$ cat config.mk
export PLATFORM = ihp-sg13g2
export DESIGN_NAME = modmul_ctrl
export DESIGN_NICKNAME = d
export VERILOG_FILES = /design/src/rtl/modmul_ctrl.sv
export SDC_FILE = /design/constraint.sdc
export NUM_CORES = 1
export LEC_CHECK = 0
export CAP_MARGIN = 20
export CORE_MARGIN = 17
export CORE_UTILIZATION = 30
export DETAILED_ROUTE_END_ITERATION = 6
export DONT_BUFFER_PORTS = 1
export SLEW_MARGIN = 20
export SYNTH_ARGS = -nofsm -noshare
export SYNTH_HDL_FRONTEND = slang
export SYNTH_SLANG_ARGS = --single-unit
$ cat constraint.sdc
create_clock -name clk -period 1.3 [get_ports clk]
set_input_delay 0.065 -clock clk [delete_from_list [all_inputs] [get_ports clk]]
set_output_delay 0.065 -clock clk [all_outputs]
set_load 0.05 [all_outputs]
$ cat src/rtl/modmul_ctrl.sv
// rtl/modmul_ctrl.sv - (A*B) mod N sequencer driving a shared one-op-per-cycle add/sub ALU
// Interleaved MSB-first shift-add with a conditional subtract after each doubling and each add.
module modmul_ctrl #(
    parameter int W  = 32,
    parameter int IW = 5
) (
    input  logic          clk,
    input  logic          rst,
    input  logic          start,
    input  logic [W-1:0]  a_in,
    input  logic [W-1:0]  b_in,
    input  logic [W-1:0]  n_in,
    output logic          busy,
    output logic          done,
    output logic          err,
    output logic [W-1:0]  result,
    output logic [W-1:0]  alu_a,
    output logic [W-1:0]  alu_b,
    output logic [W-1:0]  alu_ext,
    output logic          alu_func,
    output logic          opb_selector,
    input  logic [W-1:0]  alu_result,
    input  logic          alu_c
);

    typedef enum logic [2:0] {
        S_IDLE,
        S_DBL,
        S_RED1,
        S_ADDB,
        S_RED2,
        S_DONE
    } state_t;

    state_t        state, state_nxt;
    logic [W-1:0]  r_q, a_q, b_q, n_q;
    logic [IW-1:0] idx_q;
    logic          done_q, err_q;
    logic [W-1:0]  result_q;
    logic          r_load;
    logic          bad_ops;

    // R < N stays true only if N fits below the top bit and A is already reduced.
    assign bad_ops = (n_in == '0) || n_in[W-1] || (a_in >= n_in);

    always_comb begin
        state_nxt = state;
        alu_a     = '0;
        alu_b     = '0;
        alu_func  = 1'b0;
        r_load    = 1'b0;
        case (state)
            S_IDLE: begin
                if (start) state_nxt = bad_ops ? S_DONE : S_DBL;
            end
            S_DBL: begin
                alu_a     = r_q;
                alu_b     = r_q;
                r_load    = 1'b1;
                state_nxt = S_RED1;
            end
            S_RED1: begin
                alu_a     = r_q;
                alu_b     = n_q;
                alu_func  = 1'b1;
                r_load    = alu_c;
                state_nxt = S_ADDB;
            end
            S_ADDB: begin
                alu_a     = r_q;
                alu_b     = a_q;
                r_load    = b_q[idx_q];
                state_nxt = S_RED2;
            end
            S_RED2: begin
                alu_a     = r_q;
                alu_b     = n_q;
                alu_func  = 1'b1;
                r_load    = alu_c;
                state_nxt = (idx_q == '0) ? S_DONE : S_DBL;
            end
            S_DONE: begin
                state_nxt = S_IDLE;
            end
            default: state_nxt = S_IDLE;
        endcase
    end

    always_ff @(posedge clk) begin
        if (rst) begin
            state    <= S_IDLE;
            r_q      <= '0;
            a_q      <= '0;
            b_q      <= '0;
            n_q      <= '0;
            idx_q    <= '0;
            done_q   <= 1'b0;
            err_q    <= 1'b0;
            result_q <= '0;
        end else begin
            state  <= state_nxt;
            done_q <= (state == S_DONE);
            if (r_load) r_q <= alu_result;
            case (state)
                S_IDLE: begin
                    if (start) begin
                        a_q   <= a_in;
                        b_q   <= b_in;
                        n_q   <= n_in;
                        r_q   <= '0;
                        idx_q <= IW'(W - 1);
                        err_q <= bad_ops;
                    end
                end
                S_RED2: begin
                    if (idx_q != '0) idx_q <= idx_q - IW'(1);
                end
                S_DONE: begin
                    result_q <= err_q ? '0 : r_q;
                end
                default: ;
            endcase
        end
    end

    assign busy         = (state == S_DBL) || (state == S_RED1) ||
                          (state == S_ADDB) || (state == S_RED2);
    assign done         = done_q;
    assign err          = err_q;
    assign result       = result_q;
    assign alu_ext      = '0;
    assign opb_selector = 1'b0;

endmodule

$ cat ihp-sg13g2_excerpts/config.mk
# From ihp-sg13g2/config.mk (excerpt)
# The design's config.mk overrides what is set with ?=.
export DONT_USE_CELLS += \
sg13g2_lgcp_1 \
sg13g2_sighold \
sg13g2_slgcp_1 \
sg13g2_dfrbp_2
export IO_PLACER_V ?= Metal2
export IO_PLACER_H ?= Metal3
export MIN_ROUTING_LAYER    ?= Metal2
export MAX_ROUTING_LAYER    ?= Metal5
$ cat ihp-sg13g2_excerpts/tech.lef
# From ihp-sg13g2/lef/sg13g2_tech.lef (excerpt)
LAYER Metal2
  TYPE ROUTING ;
  DIRECTION VERTICAL ;
  PITCH 0.48 ;
  WIDTH 0.20 ;
END Metal2
LAYER Metal3
  TYPE ROUTING ;
  DIRECTION HORIZONTAL ;
  PITCH 0.42 ;
  WIDTH 0.20 ;
END Metal3
LAYER Metal4
  TYPE ROUTING ;
  DIRECTION VERTICAL ;
  PITCH 0.48 ;
  WIDTH 0.20 ;
END Metal4
LAYER Metal5
  TYPE ROUTING ;
  DIRECTION HORIZONTAL ;
  PITCH 0.42 ;
  WIDTH 0.20 ;
END Metal5
# From ihp-sg13g2/lef/sg13g2_stdcell.lef (excerpt)
SITE CoreSite
  CLASS CORE ;
  SIZE 0.48 BY 3.78 ;
END CoreSite
$ cat ihp-sg13g2_excerpts/setRC.tcl
# From ihp-sg13g2/setRC.tcl (excerpt)
# kohm/um and pF/um, for estimates until the routed wires are extracted.
set_layer_rc -layer Metal2 -resistance 2.53519E-03 -capacitance 1.69121E-04
set_layer_rc -layer Metal3 -resistance 1.54329E-03 -capacitance 1.82832E-04
set_layer_rc -layer Metal4 -resistance 6.31424E-04 -capacitance 1.66454E-04
set_layer_rc -layer Metal5 -resistance 6.84051E-04 -capacitance 8.57431E-05
set_wire_rc -signal -resistance 2.07259E-03 -capacitance 1.73072E-04
set_wire_rc -clock -resistance 2.48603E-03 -capacitance 1.44812E-04
$ cat ihp-sg13g2_excerpts/cells.lib
/* Excerpt of the cell library that the flow read, with its values unchanged. Cells: for some kinds
   of gate, the type with the most instances after synthesis of run 1. It also covers part of the
   worst setup path after layout of run 1. Delay tables are given for some arcs of that path. The
   other tables are samples, cut to their first index points. Everything else is left out. */
/* ihp-sg13g2/lib/sg13g2_stdcell_typ_1p20V_25C.lib */
library (sg13g2_stdcell_typ_1p20V_25C) {
  delay_model : table_lookup;
  capacitive_load_unit (1,pf);
  leakage_power_unit : "1pW";
  time_unit : "1ns";
  voltage_unit : "1V";
  nom_temperature : 25;
  nom_voltage : 1.2;
  operating_conditions (sg13g2_stdcell_typ_1p20V_25C) {
    process : 1;
    temperature : 25;
    voltage : 1.2;
  }
  lu_table_template (TIMING_DELAY_7x7ds1) {
    variable_1 : input_net_transition;
    variable_2 : total_output_net_capacitance;
  }
  power_lut_template (passive_POWER_7x1ds1) {
    variable_1 : input_transition_time;
  }
  cell (sg13g2_a21oi_1) {
    area : 9.072;
    cell_leakage_power : 114.477;
    pin (Y) {
      direction : "output";
      function : "!((A1*A2)+B1)";
    }
    pin (A1) {
      direction : "input";
      capacitance : 0.00301392;
    }
    pin (A2) {
      direction : "input";
      capacitance : 0.00304949;
    }
    pin (B1) {
      direction : "input";
      capacitance : 0.00287829;
    }
  }
  cell (sg13g2_buf_1) {
    area : 7.2576;
    cell_leakage_power : 110.317;
    pin (X) {
      direction : "output";
      function : "A";
    }
    pin (A) {
      direction : "input";
      capacitance : 0.00226339;
    }
  }
  cell (sg13g2_buf_8) {
    area : 23.5872;
    pin (X) {
      direction : "output";
      function : "A";
      timing () {
        related_pin : "A";
        timing_sense : positive_unate;
        timing_type : combinational;
        cell_fall (TIMING_DELAY_7x7ds1) {
          index_1 ("0.0186, 0.0966, 0.174, 0.3294, 0.6408, 1.263, 2.5074");
          index_2 ("0.001, 0.1872, 0.312, 0.5184, 0.864, 1.44, 2.4");
          values ( \
            "0.0630408, 0.128584, 0.164302, 0.222447, 0.319423, 0.480942, 0.749679", \
            "0.100198, 0.166951, 0.202729, 0.260967, 0.357986, 0.519298, 0.787991", \
            "0.124937, 0.193854, 0.229647, 0.287936, 0.384826, 0.546217, 0.814808", \
            "0.160674, 0.234479, 0.270332, 0.328381, 0.425315, 0.58644, 0.855168", \
            "0.209615, 0.292884, 0.329405, 0.386781, 0.483137, 0.643491, 0.912004", \
            "0.270826, 0.368124, 0.405768, 0.465241, 0.5607, 0.720198, 0.98756", \
            "0.347584, 0.465706, 0.509064, 0.569767, 0.666411, 0.82741, 1.09411" \
          );
        }
      }
    }
    pin (A) {
      direction : "input";
      capacitance : 0.00856578;
    }
  }
  cell (sg13g2_dfrbpq_1) {
    area : 48.9888;
    cell_leakage_power : 510.516;
    pin (Q) {
      direction : "output";
      function : "IQ";
    }
    pin (CLK) {
      direction : "input";
      capacitance : 0.00276968;
      internal_power () {
        rise_power (passive_POWER_7x1ds1) {
          index_1 ("0.0186, 0.0966");
          values ( \
            "0.0110468, 0.0106605" \
          );
        }
      }
    }
    pin (D) {
      direction : "input";
      capacitance : 0.00141962;
    }
    pin (RESET_B) {
      direction : "input";
      capacitance : 0.00508666;
    }
    ff (IQ,IQN) {
      clear : "RESET_B'";
      clocked_on : "CLK";
      next_state : "D";
    }
  }
  cell (sg13g2_dfrbpq_2) {
    area : 50.8032;
    pin (Q) {
      direction : "output";
      function : "IQ";
      timing () {
        related_pin : "CLK";
        timing_sense : non_unate;
        timing_type : rising_edge;
        cell_rise (TIMING_DELAY_7x7ds1) {
          index_1 ("0.0186, 0.0966, 0.174, 0.3294, 0.6408, 1.263, 2.5074");
          index_2 ("0.001, 0.0468, 0.078, 0.1296, 0.216, 0.36, 0.6");
          values ( \
            "0.167479, 0.239245, 0.282804, 0.354412, 0.474129, 0.673521, 1.006", \
            "0.205028, 0.276785, 0.320311, 0.392013, 0.511729, 0.711206, 1.04357", \
            "0.230715, 0.302456, 0.345941, 0.417511, 0.537241, 0.736556, 1.0695", \
            "0.269105, 0.340814, 0.384362, 0.455974, 0.575667, 0.774967, 1.10725", \
            "0.3243, 0.396061, 0.439583, 0.511148, 0.630938, 0.830225, 1.16242", \
            "0.400433, 0.47233, 0.515871, 0.587529, 0.707205, 0.906748, 1.23883", \
            "0.502744, 0.575123, 0.618683, 0.690349, 0.810033, 1.00941, 1.34157" \
          );
        }
      }
    }
    pin (CLK) {
      direction : "input";
      capacitance : 0.00277906;
    }
    pin (D) {
      direction : "input";
      capacitance : 0.00142328;
    }
    pin (RESET_B) {
      direction : "input";
      capacitance : 0.00513072;
    }
    ff (IQ,IQN) {
      clear : "RESET_B'";
      clocked_on : "CLK";
      next_state : "D";
    }
  }
  cell (sg13g2_nand2_1) {
    area : 7.2576;
    cell_leakage_power : 81.2456;
    pin (Y) {
      direction : "output";
      function : "!(A*B)";
    }
    pin (A) {
      direction : "input";
      capacitance : 0.00288593;
    }
    pin (B) {
      direction : "input";
      capacitance : 0.00297812;
    }
  }
  cell (sg13g2_o21ai_1) {
    area : 9.072;
    cell_leakage_power : 126.64;
    pin (Y) {
      direction : "output";
      function : "!((A1+A2)*B1)";
      timing () {
        related_pin : "A1";
        timing_sense : negative_unate;
        timing_type : combinational;
        cell_rise (TIMING_DELAY_7x7ds1) {
          index_1 ("0.0186, 0.0966, 0.174, 0.3294, 0.6408, 1.263, 2.5074");
          index_2 ("0.001, 0.0234, 0.039, 0.0648, 0.108, 0.18, 0.3");
          values ( \
            "0.0668415, 0.223627, 0.330984, 0.508018, 0.804765, 1.29807, 2.12143", \
            "0.0953483, 0.256032, 0.363672, 0.540956, 0.837477, 1.33134, 2.15476", \
            "0.113884, 0.283765, 0.391799, 0.569293, 0.86581, 1.36012, 2.18272", \
            "0.14018, 0.334521, 0.447091, 0.626565, 0.923634, 1.41808, 2.24234", \
            "0.177062, 0.419033, 0.545726, 0.737104, 1.04045, 1.5361, 2.35958", \
            "0.230108, 0.545586, 0.69841, 0.92049, 1.25197, 1.76604, 2.59242", \
            "0.311662, 0.729801, 0.929623, 1.20332, 1.59581, 2.17108, 3.04503" \
          );
        }
      }
    }
    pin (A1) {
      direction : "input";
      capacitance : 0.00337155;
    }
    pin (A2) {
      direction : "input";
      capacitance : 0.0033406;
    }
    pin (B1) {
      direction : "input";
      capacitance : 0.00320963;
    }
  }
}
# == Use of the excerpt's cells after synthesis of run 1 ==
# synth_cells_by_type
cell,n,total_area_um2
nand2_1,265,1923.3
dfrbpq_1,170,8328.1
a21oi_1,110,997.9
buf_1,99,718.5
o21ai_1,86,780.2
buf_8,8,188.7
other types (25),370,4000.1
total,1108,16936.8

# == Cell delays on the worst setup path of the routed design of run 1 ==
# With extracted wires. A load is pins plus wire; the timer also models wire resistance, so a delay can differ from the table's value at that load.
# layout_launch
path_kind,register to register
launch_clk_at_ns,0.3677
# layout_arcs
cell,pins,edges,wire_delay_in_ns,input_slew_ns,fanout,load_pF,arc_delay_ns
dfrbpq_2,CLK to Q,rise to rise,0.0000,0.0284,3,0.0340,0.2236
mux4_1,S0 to X,rise to fall,0.0002,0.0795,1,0.0051,0.2405
mux2_1,A0 to X,fall to fall,0.0001,0.0437,1,0.0058,0.1233
o21ai_1,A1 to Y,fall to rise,0.0001,0.0421,2,0.0072,0.1191
nor2_1,B to Y,rise to fall,0.0000,0.1156,1,0.0034,0.0547
or4_1,B to X,fall to fall,0.0000,0.0356,2,0.0228,0.2715
buf_8,A to X,fall to fall,0.0006,0.1060,7,0.0965,0.1347
buf_8,A to X,fall to fall,0.0038,0.0540,8,0.0322,0.0909
nand3_1,C to Y,fall to rise,0.0002,0.0279,1,0.0066,0.0514
o21ai_1,B1 to Y,rise to fall,0.0001,0.0487,1,0.0037,0.0509
# layout_path_end
t_arrival_ns,1.7334
t_required_ns,1.5431
path_slack_ns,-0.1903

==> results.py, run 1 <==
metrics = {
    "global_route": {
        "global_route.overflow_total": 0,
        "first_global_vias": 9222,
        "number_of_antenna_violations_at_the_first_check_in_global_routing": 0,
        "global_route.usage.metal2_pct": 21.3,
        "groute.usage.overall_pct": 8.52,
        "grt_start_max_net_pins": 109,
        "use_metal3_pct": 13.4,
        "grt.metal4_usage_pct": 0.203,
        "grt-busiest-layer": "Metal2",
        "grt_pass1_wl_um": 71300,
    },
    "cells_and_area": {
        "antenna_cells_inserted": 0,
        "synthToLayoutAreaGrowth_pct": 53.0,
        "layout-drive-gt1-share_pct": 21.4,
        "final_nets": 1727,
    },
    "route": {
        "totalWireLength_um": 49800,
        "wire_per_inst_um": 31.1,
        "remaining_drc_errors": 0,
        "drt_iter0_markers": 579,
        "count_of_antenna_violating_nets_left_after_detailed_routing": 0,
        "via_count": 9203,
        "detailedRoute.firstPassIterationCount": 5,
        "vias_per_cell": 5.74,
    },
    "synthesis": {
        "synth.yosys.warnings": 1,
        "synthesis.instances": 1108,
        "synth.distinct_cells": 31,
        "synth_top_area_cell": "sg13g2_dfrbpq_1",
        "dominantRegCellSynth": "sg13g2_dfrbpq_1",
        "synth.most_common_cell": "sg13g2_nand2_1",
        "synth_top_area_share_pct": 49.2,
        "yosys_register_bits": 170,
        "synth_commonest_cells": "265 x sg13g2_nand2_1, 170 x sg13g2_dfrbpq_1, 110 x sg13g2_a21oi_1",
        "seq_area_frac_synth_pct": 49.2,
        "mappedNetlistArea_um2": 16900,
        "syn-mean-instance-area_um2": 15.3,
        "synth_area_leaders": "sg13g2_dfrbpq_1 49%, sg13g2_nand2_1 11%, sg13g2_a21oi_1 5.9%",
    },
    "power_and_ir_drop": {
        "p_int_mw": 13.2,
        "power.density_cell_area_nw_per_um2": 650,
        "power_frac_seq_pct": 46.2,
        "clock_power_share_pct": 32.8,
        "net_load_switching_power_mw": 3.66,
        "leakagePower_nw": 2090,
        "power.combinational.fraction_pct": 21.0,
        "switching_share_pct": 21.7,
        "irDropWorstVdd_v": 0.00825,
    },
    "placement": {
        "gpl.final_weighted_congestion": 0.516,
        "place.port_buffers": 0,
        "place_hpwl_um": 36400,
    },
    "run_status": {
        "run_status": "complete, but fails checks",
        "violations": "hold timing, fanout limit, setup timing",
    },
    "timing": {
        "clock-skew-final_ns": 0.00908,
        "finalHoldViolations": 101,
        "period_minus_slack_ns": 1.49,
        "tightestPinTransition_ns": 0.392,
        "number_of_max_fanout_violations_in_the_final_report": 1,
        "final.setup.worst_slack_ns": -0.190,
        "timing.max_slew.rel_slack_pct": 84.4,
        "fin_crit_sh_pct": 115,
        "fin_worst_hold_slack_ns": -0.244,
        "final-setup-viol-count": 97,
        "unrepaired_setup_endpoints_after_global_routing": "true",
        "timing_max_transition_violations_final": 0,
        "fmax_mhz": 671,
        "fin_setup_tns_ns": -11.32,
    },
    "clocking": {
        "tritoncts_clock_tree": "done",
        "clk_root_buffer_cell": "sg13g2_buf_8",
        "cts_max_path_buffers": 3,
        "h_tree_levels": 5,
        "clock_latency_ns": 0.37,
        "cts_bufs_inserted": 49,
        "clk_transition_reported_paths_ns": 0.03,
        "clock-sinks": 170,
    },
    "worst_setup_path": {
        "crit_fanout": 8,
        "worstPathCellList": "mux4_1 > mux2_1 > o21ai_1 > nor2_1 > or4_1 > buf_8 > buf_8 > nand3_1 > o21ai_1",
        "timing.critical_path.arrival_ns": 1.73,
        "slowest_cell_on_crit_path": "sg13g2_or4_1",
        "worstPathRequired_ns": 1.54,
        "setup.worst_path.class": "reg2reg",
        "cpPeakStageDelay_ns": 0.27,
        "worst_setup_path_end_kind": "register",
        "kind_of_start_point_of_the_critical_path": "register",
    },
    "floorplanning": {
        "die_area_um2": 73800,
        "die_h_um": 272,
        "floorplan.initialDensity_pct": 30.5,
        "tap-cell-count": 0,
        "core_region_area_um2": 55600,
        "core.rowCount": 62,
        "die_boundary_width_um": 272,
        "boundaryPins": 265,
    },
    "min_path": {
        "hold_class": "in2reg",
    },
    "flow_run": {
        "maxCapViolCount": 0,
    },
}
final cells by class:
class,instances,area [um^2]
multi-input cells,766,7730
clock inverters,10,54.4
tie cells,203,1470
inverters,50,274
flip-flops and latches,170,8340
fillers,3207,29700
clock buffers,49,1500
repair buffers,355,6550
worst max-delay path, delay by kind of cell, from the launching register on:
kind	cells	cell delay [ns]
AND/OR/NAND/NOR	3	0.37
flip-flops	1	0.22
buffers and inverters	2	0.22
multiplexers	2	0.36
AO/OA/AOI/OAI	2	0.17
power groups by stage:
stage                     Combinational (mW)  Sequential [mW]  Clock [mW]
final                                   3.53             7.79        5.52
after global routing                    3.75             7.82        5.85
after CTS                               3.02             7.79        5.58
after detailed placement                2.29             7.84           0
after global placement                  2.26             7.83           0
after floorplan                         1.59             7.75           0
repair_timing:
action | 4_1_cts | 5_1_grt
hold endpoints to repair | 138 | 100
resized for setup | 133 | 172
endpoints found under the setup margin | 197 | 213
pin swaps | 51 | 70
setup buffers | 10 | 13
hold buffers | 106 | 7
cell families (layout without fill, tap and decap cells):
| family | count (synthesis) | in the layout | synth area share [%] |
|---|---|---|---|
| AND/OR/NAND/NOR | 442 | 442 | 21.1 |
| buffers and inverters | 170 | 464 | 7.76 |
| multiplexers | 42 | 42 | 5.44 |
| flip-flops | 170 | 170 | 49.2 |
| AO/OA/AOI/OAI | 271 | 271 | 15.5 |
| other | 2 | 203 | 0.0857 |
| XOR/XNOR | 11 | 11 | 0.943 |
stage by stage:
step	cell area (um^2)	setup WS [ns]	power [mW]	util (%)	cells
6_report	25900	-0.190	16.9	46.6	1603
5_1_grt	25900	-0.325	17.4	46.6	1603
4_1_cts	24500	-0.195	16.4	44.2	1584
3_5_place_dp	20200	-0.275	10.1	36.4	1409
3_3_place_gp	20200	-0.222	10.1	36.4	1409
2_1_floorplan	18400	-0.0731	9.34	-	1309
flip-flops by register name, summed over array words and instances (netlist names):
register and flops:
err 1, n_q 32, a_q 32, b_q 32, r_q 32, idx_q 5, result 32, done 1
state 3
cell usage in the layout, fill, tap and decap left out, types with 2 or more instances in the layout:
cell type	synthesis	layout
sg13g2_nand2_1	265	209
sg13g2_and2_1	35	29
sg13g2_nand2b_1	23	23
sg13g2_buf_16	0	47
sg13g2_nor2b_2	0	2
sg13g2_nand2_2	0	56
sg13g2_xnor2_1	8	8
sg13g2_nor2b_1	28	26
sg13g2_tielo	1	33
sg13g2_buf_2	10	31
sg13g2_xor2_1	3	3
sg13g2_tiehi	1	170
sg13g2_nor2_2	0	2
sg13g2_mux4_1	8	8
sg13g2_nor3_1	6	5
sg13g2_nand3b_1	4	4
sg13g2_buf_8	8	125
sg13g2_a21oi_1	110	74
sg13g2_inv_1	50	59
sg13g2_nand4_1	9	9
sg13g2_a21oi_2	0	36
sg13g2_nor4_1	14	13
sg13g2_dlygate4sd3_1	0	113
sg13g2_nor3_2	1	2
sg13g2_dfrbpq_2	0	5
sg13g2_a22oi_1	64	64
sg13g2_a221oi_1	8	8
sg13g2_buf_4	3	29
sg13g2_mux2_1	34	34
sg13g2_dfrbpq_1	170	165
sg13g2_nor2_1	19	17
sg13g2_a21o_1	3	3
sg13g2_nand3_1	35	35
sg13g2_o21ai_1	86	86
sg13g2_buf_1	99	59
sg13g2_and2_2	0	6
final timing paths:
check | cells past startpoint | to | slack [ns] | from
setup / recovery | 9 | r_q[10] | -0.19 | idx_q[0]
hold / removal | 1 | b_q[10] | -0.24 | rst
setup reg to reg | 9 | r_q[10] | -0.19 | idx_q[0]
hold reg to reg | 2 | a_q[5] | 0.29 | a_q[5]
metal layers:
metal,wire [um],up-vias
Metal5,25,-
Metal4,1930,4
Metal3,21300,285
Metal2,26600,4247
Metal1,-,4667
No activity file was read; power rests on OpenSTA's default activity.
==> run 2: changes to the inputs <==
--- a/config.mk
+++ b/config.mk
@@ -5,6 +5,7 @@
 export SDC_FILE = /design/constraint.sdc
 export NUM_CORES = 1
 export LEC_CHECK = 0
+export ABC_AREA = 1
 export CAP_MARGIN = 20
 export CORE_MARGIN = 17
 export CORE_UTILIZATION = 30
==> results.py, run 2 <==
metrics = {
    "cells_and_area": {
        "num-fill-cells": 2981,
        "layout-drive-gt1-share_pct": 20.3,
        "synthToLayoutAreaGrowth_pct": 54.4,
        "fin_area_um2": 25000,
        "layout.core_utilization_pct": 47.5,
        "layoutNonFillerInstCount": 1626,
        "layout.cells.most_common": "sg13g2_o21ai_1",
        "final_nets": 1747,
        "final_cell_mix": "187 x sg13g2_o21ai_1, 180 x sg13g2_inv_1, 170 x sg13g2_tiehi",
    },
    "clocking": {
        "h_tree_levels": 5,
        "clk_root_buffer_cell": "sg13g2_buf_8",
        "cts_max_path_buffers": 3,
        "clk_transition_reported_paths_ns": 0.03,
        "clock_latency_ns": 0.37,
        "clock-sinks": 170,
        "tritoncts_clock_tree": "done",
        "cts_bufs_inserted": 49,
    },
    "synthesis": {
        "dominantRegCellSynth": "sg13g2_dfrbpq_1",
        "synth.distinct_cells": 32,
        "syn-mean-instance-area_um2": 14.6,
        "yosys_register_bits": 170,
        "mappedNetlistArea_um2": 16200,
        "synth.yosys.warnings": 1,
        "seq_area_frac_synth_pct": 51.5,
        "synth_area_leaders": "sg13g2_dfrbpq_1 51%, sg13g2_o21ai_1 10%, sg13g2_nand2_1 7.4%",
        "synth_top_area_share_pct": 51.5,
        "synthesis.instances": 1105,
        "synth.most_common_cell": "sg13g2_o21ai_1",
        "synth_commonest_cells": "187 x sg13g2_o21ai_1, 176 x sg13g2_inv_1, 170 x sg13g2_dfrbpq_1",
        "synth_top_area_cell": "sg13g2_dfrbpq_1",
    },
    "placement": {
        "pre_cts_ws_ns": -0.201,
        "place_hpwl_um": 35400,
        "place.port_buffers": 0,
        "dpl.cell_count": 1392,
        "gpl.final_weighted_congestion": 0.577,
        "detailed_place.area_um2": 19100,
    },
    "power_and_ir_drop": {
        "pnr_total_power_mw": 18.9,
        "power.density_cell_area_nw_per_um2": 756,
        "irDropWorstVdd_v": 0.0247,
        "leakagePower_nw": 1960,
    },
    "floorplanning": {
        "floorplan.initialDensity_pct": 30.8,
        "core.rowCount": 60,
        "die_h_um": 266,
        "tap-cell-count": 0,
        "die_boundary_width_um": 266,
        "boundaryPins": 265,
        "core_region_area_um2": 52600,
        "die_area_um2": 70900,
    },
    "timing": {
        "finalHoldViolations": 0,
        "final.setup.worst_slack_ns": -0.198,
        "final-setup-viol-count": 107,
        "timing.max_slew.rel_slack_pct": 88.0,
        "fin_worst_hold_slack_ns": 0.0334,
        "unrepaired_setup_endpoints_after_global_routing": "true",
        "tightestPinTransition_ns": 0.302,
        "number_of_max_fanout_violations_in_the_final_report": 1,
        "fmax_mhz": 668,
        "period_minus_slack_ns": 1.50,
        "timing_max_transition_violations_final": 0,
        "clock-skew-final_ns": 0.00710,
        "fin_setup_tns_ns": -10.94,
        "fin_crit_sh_pct": 115,
    },
    "worst_setup_path": {
        "setup.worst_path.class": "reg2out",
        "kind_of_start_point_of_the_critical_path": "register",
        "crit_fanout": 8,
        "worst_setup_path_end_kind": "output pin",
        "worstPathRequired_ns": 1.24,
        "timing.critical_path.arrival_ns": 1.43,
    },
    "route": {
        "wire_per_inst_um": 29.8,
        "count_of_antenna_violating_nets_left_after_detailed_routing": 0,
        "length_of_routed_metal3_wiring_um": 20200,
        "detailedRoute.firstPassIterationCount": 5,
        "totalWireLength_um": 48400,
        "vias_per_cell": 5.53,
        "drt_iter0_markers": 652,
        "remaining_drc_errors": 0,
        "via_count": 8986,
        "route.layer.metal2.wl_um": 25000,
        "metal4_length_um": 3190,
    },
    "min_path": {
        "hold_class": "in2reg",
    },
    "global_route": {
        "groute.usage.overall_pct": 8.70,
        "first_global_vias": 8835,
        "grt_start_max_net_pins": 17,
        "number_of_antenna_violations_at_the_first_check_in_global_routing": 2,
        "global_route.overflow_total": 0,
        "grt_pass1_wl_um": 68800,
    },
    "run_status": {
        "run_status": "complete, but fails checks",
        "violations": "fanout limit, setup timing",
    },
    "flow_run": {
        "maxCapViolCount": 0,
    },
}
==> run 2: cell count changes after synthesis, sizes merged, moves of 10 or more <==
cell	previous run	this run
o21ai	86	187
and2	35	0
a21oi	110	56
a22oi	64	49
nor2b	28	38
mux2	34	0
nor2	19	29
buf	120	100
inv	50	184
nand2	265	167
nand3	35	74
==> run 2: cell type report <==
type / instances / area [um^2] / share of cell area (%)
sequential: 170 / 8340 / 33.4
timing repair buffer: 358 / 6480 / 25.9
multi-input combinational: 649 / 6060 / 24.2
clock buffer: 49 / 1500 / 6.02
tie: 203 / 1470 / 5.90
inverter: 184 / 1060 / 4.25
clock inverter: 10 / 54.4 / 0.218
antenna: 3 / 16.3 / 0.0653
==> run 2: cells by family (layout without fill, tap and decap cells) <==
logic type / count (synthesis) / after routing / synth area share [%]
AND/OR/NAND/NOR: 352 / 352 / 18.0
AO/OA/AOI/OAI: 294 / 294 / 17.2
buffers and inverters: 284 / 601 / 13.1
flip-flops: 170 / 170 / 51.5
XOR/XNOR: 3 / 3 / 0.269
other: 2 / 206 / 0.0897
==> run 2: what timing repair did <==
action | in CTS | in global routing
gates resized for setup | 112 | 138
setup buffers | 39 | 14
hold endpoints to repair | 147 | 1
hold buffers | 130 | 1
pin swaps | 12 | 18
setup endpoints to repair | 107 | 209
==> run 2: routing by layer <==
layer | GRT usage [%] | share of wire (%)
Metal4 | 0.681 | 6.6
Metal3 | 13.3 | 42
Metal5 | 0 | 0
Metal2 | 21.8 | 52
==> run 2: path summary, 6_finish.rpt <==
path              startpoint        end  slack [ns]  depth (start not counted)
hold reg to reg      a_q[20]    a_q[20]        0.30                          2
setup reg to reg    idx_q[2]    r_q[22]       -0.16                         14
hold / removal         alu_c    r_q[21]        0.03                          4
setup / recovery    state[2]  alu_b[10]       -0.20                          9
==> run 2: report_power, final <==
| group | switching [mW] | internal [mW] |
|---|---|---|
| Clock | 1.82 | 3.67 |
| Sequential | 0.404 | 8.00 |
| Combinational | 2.49 | 2.51 |
| Total | 4.72 | 14.2 |
==> run 2: worst max-delay path: stages (launching register included) <==
cell	delay (ns)
sg13g2_dfrbpq_2	0.21
sg13g2_inv_2	0.05
sg13g2_nand2_2	0.08
sg13g2_nor2_2	0.11
sg13g2_buf_8	0.13
sg13g2_buf_16	0.09
sg13g2_buf_16	0.07
sg13g2_a22oi_1	0.07
sg13g2_o21ai_1	0.11
sg13g2_buf_8	0.15
==> run 3: changes to the inputs <==
--- a/config.mk
+++ b/config.mk
@@ -11,6 +11,7 @@
 export CORE_UTILIZATION = 30
 export DETAILED_ROUTE_END_ITERATION = 6
 export DONT_BUFFER_PORTS = 1
+export SETUP_SLACK_MARGIN = 0.1
 export SLEW_MARGIN = 20
 export SYNTH_ARGS = -nofsm -noshare
 export SYNTH_HDL_FRONTEND = slang
==> results.py, run 3 (synthesized netlist as in run 2, its figures left out) <==
metrics = {
    "route": {
        "length_of_routed_metal3_wiring_um": 22000,
        "totalWireLength_um": 50700,
        "wire_per_inst_um": 30.2,
        "detailedRoute.firstPassIterationCount": 5,
        "drt_iter0_markers": 580,
        "remaining_drc_errors": 0,
        "route.layer.metal2.wl_um": 26700,
        "count_of_antenna_violating_nets_left_after_detailed_routing": 0,
        "vias_per_cell": 5.47,
        "metal4_length_um": 2020,
        "via_count": 9180,
    },
    "power_and_ir_drop": {
        "clock_power_share_pct": 28.4,
        "power_frac_seq_pct": 43.2,
        "p_int_mw": 14.5,
        "power.combinational.fraction_pct": 28.4,
        "power.density_cell_area_nw_per_um2": 754,
        "net_load_switching_power_mw": 4.90,
        "irDropWorstVdd_v": 0.0154,
        "leakagePower_nw": 1940,
        "switching_share_pct": 25.2,
    },
    "floorplanning": {
        "die_area_um2": 70900,
        "boundaryPins": 265,
        "floorplan.initialDensity_pct": 30.8,
        "die_h_um": 266,
        "tap-cell-count": 0,
        "core_region_area_um2": 52600,
        "core.rowCount": 60,
        "die_boundary_width_um": 266,
    },
    "placement": {
        "pre_cts_ws_ns": -0.241,
        "dpl.cell_count": 1401,
        "place.port_buffers": 0,
        "gpl.final_weighted_congestion": 0.600,
        "place_hpwl_um": 35900,
        "detailed_place.area_um2": 19000,
    },
    "global_route": {
        "grt_pass1_wl_um": 71600,
        "grt_start_max_net_pins": 17,
        "groute.usage.overall_pct": 8.98,
        "global_route.overflow_total": 0,
        "first_global_vias": 9208,
        "number_of_antenna_violations_at_the_first_check_in_global_routing": 1,
    },
    "timing": {
        "fin_crit_sh_pct": 123,
        "timing_max_transition_violations_final": 0,
        "period_minus_slack_ns": 1.60,
        "fin_worst_hold_slack_ns": -0.00477,
        "unrepaired_setup_endpoints_after_global_routing": "true",
        "final-setup-viol-count": 201,
        "fin_setup_tns_ns": -37.33,
        "clock-skew-final_ns": 0.00738,
        "tightestPinTransition_ns": 0.299,
        "final.setup.worst_slack_ns": -0.300,
        "finalHoldViolations": 2,
        "number_of_max_fanout_violations_in_the_final_report": 1,
        "timing.max_slew.rel_slack_pct": 88.1,
        "fmax_mhz": 625,
    },
    "flow_run": {
        "maxCapViolCount": 0,
    },
    "clocking": {
        "cts_max_path_buffers": 3,
        "clk_root_buffer_cell": "sg13g2_buf_8",
        "tritoncts_clock_tree": "done",
        "clock_latency_ns": 0.37,
        "cts_bufs_inserted": 49,
        "h_tree_levels": 5,
        "clk_transition_reported_paths_ns": 0.03,
        "clock-sinks": 170,
    },
    "worst_setup_path": {
        "timing.critical_path.arrival_ns": 1.84,
        "cpPeakStageDelay_ns": 0.22,
        "reg2reg_setup_slack_ns": -0.30,
        "worstPathCellList": "nor2_2 > nand2_2 > buf_1 > buf_1 > buf_1 > buf_2 > buf_1 > buf_1 > buf_1 > buf_2 > buf_1 > buf_1 > buf_1 > buf_2 > buf_1 > o21ai_1 > a21oi_2",
        "worstPathRequired_ns": 1.54,
        "setup.worst_path.class": "reg2reg",
        "crit_family": "buffers and inverters",
        "path_common_cell": "sg13g2_buf_1",
        "timing.rr.start": "state[1]",
        "cp.buffers_inverters": 13,
        "worst_setup_path_end_kind": "register",
        "worst_r2r_endpoint": "idx_q[3]",
        "slowest_cell_on_crit_path": "sg13g2_dfrbpq_2",
        "crit_fanout": 4,
        "kind_of_start_point_of_the_critical_path": "register",
        "r2r.worst_path.cells": 17,
    },
    "cells_and_area": {
        "layout.cells.most_common": "sg13g2_o21ai_1",
        "layoutNonFillerInstCount": 1679,
        "fin_area_um2": 25800,
        "layout.core_utilization_pct": 49.0,
        "synthToLayoutAreaGrowth_pct": 59.2,
        "layout-drive-gt1-share_pct": 24.2,
        "final_cell_mix": "187 x sg13g2_o21ai_1, 180 x sg13g2_inv_1, 170 x sg13g2_tiehi",
        "antenna_cells_inserted": 0,
        "final_nets": 1803,
    },
    "min_path": {
        "hold-path-endpoint": "result[0]",
        "timing.hold.worst_path_depth": 3,
        "worstHoldStart": "rst",
        "hold_class": "in2reg",
    },
    "run_status": {
        "run_status": "complete, but fails checks",
        "violations": "hold timing, fanout limit, setup timing",
    },
}
## run 3: power by group through the flow
stage / combinational, mW / sequential (mW) / clock, mW
floorplan: 2.44 / 8.27 / 0
detailed placement: 3.37 / 8.44 / 0
finish: 5.52 / 8.39 / 5.51
CTS: 4.83 / 8.39 / 5.55
global route: 5.86 / 8.45 / 5.82
global placement: 3.31 / 8.43 / 0
## run 3: what timing repair did
action / 4_1_cts / 5_1_grt
endpoints found under the setup margin: 183 / 215
resized for setup: 216 / 140
hold endpoints to repair: 140 / 1
pin swaps: 19 / 28
hold buffers: 130 / 1
setup buffers: 61 / 27
## run 3: how the worst max path moves through the flow
stage	start	to	slack [ns]	depth (start not counted)
finish	state[1]	idx_q[3]	-0.30	17
global route	state[2]	r_q[31]	-0.37	17
CTS	idx_q[0]	r_q[20]	-0.21	13
detailed placement	idx_q[2]	r_q[14]	-0.24	13
global placement	idx_q[2]	r_q[10]	-0.20	13
floorplan	state[0]	alu_a[12]	-0.009	9
## run 3: area by class of cell
cell class | count | area [um^2]
tie | 203 | 1470
inverter | 184 | 1090
clock inverter | 10 | 54.4
timing repair buffer | 414 | 7020
fill | 2911 | 26800
sequential | 170 | 8340
clock buffer | 49 | 1500
multi-input combinational | 649 | 6290
## run 3: worst min-delay path, cell delays in order
cell and delay (ns):
sg13g2_inv_1 0.13, sg13g2_nand3_1 0.09, sg13g2_nand2_1 0.04
## run 3: through the flow
stage	power, mW	hold slack [ns]
CTS	18.8	-0.212
global placement	11.7	0.129
detailed placement	11.8	0.130
finish	19.4	-0.00477
floorplan	10.7	0.164
global route	20.1	0.00668
## run 3: routing by layer
layer   GRT usage (%)  up-vias  share of wire, %
Metal1              -     4637                 -
Metal4          0.280        0               4.0
Metal2           22.1     4269                53
Metal3           14.3      274                43
Metal5              0        -                 0
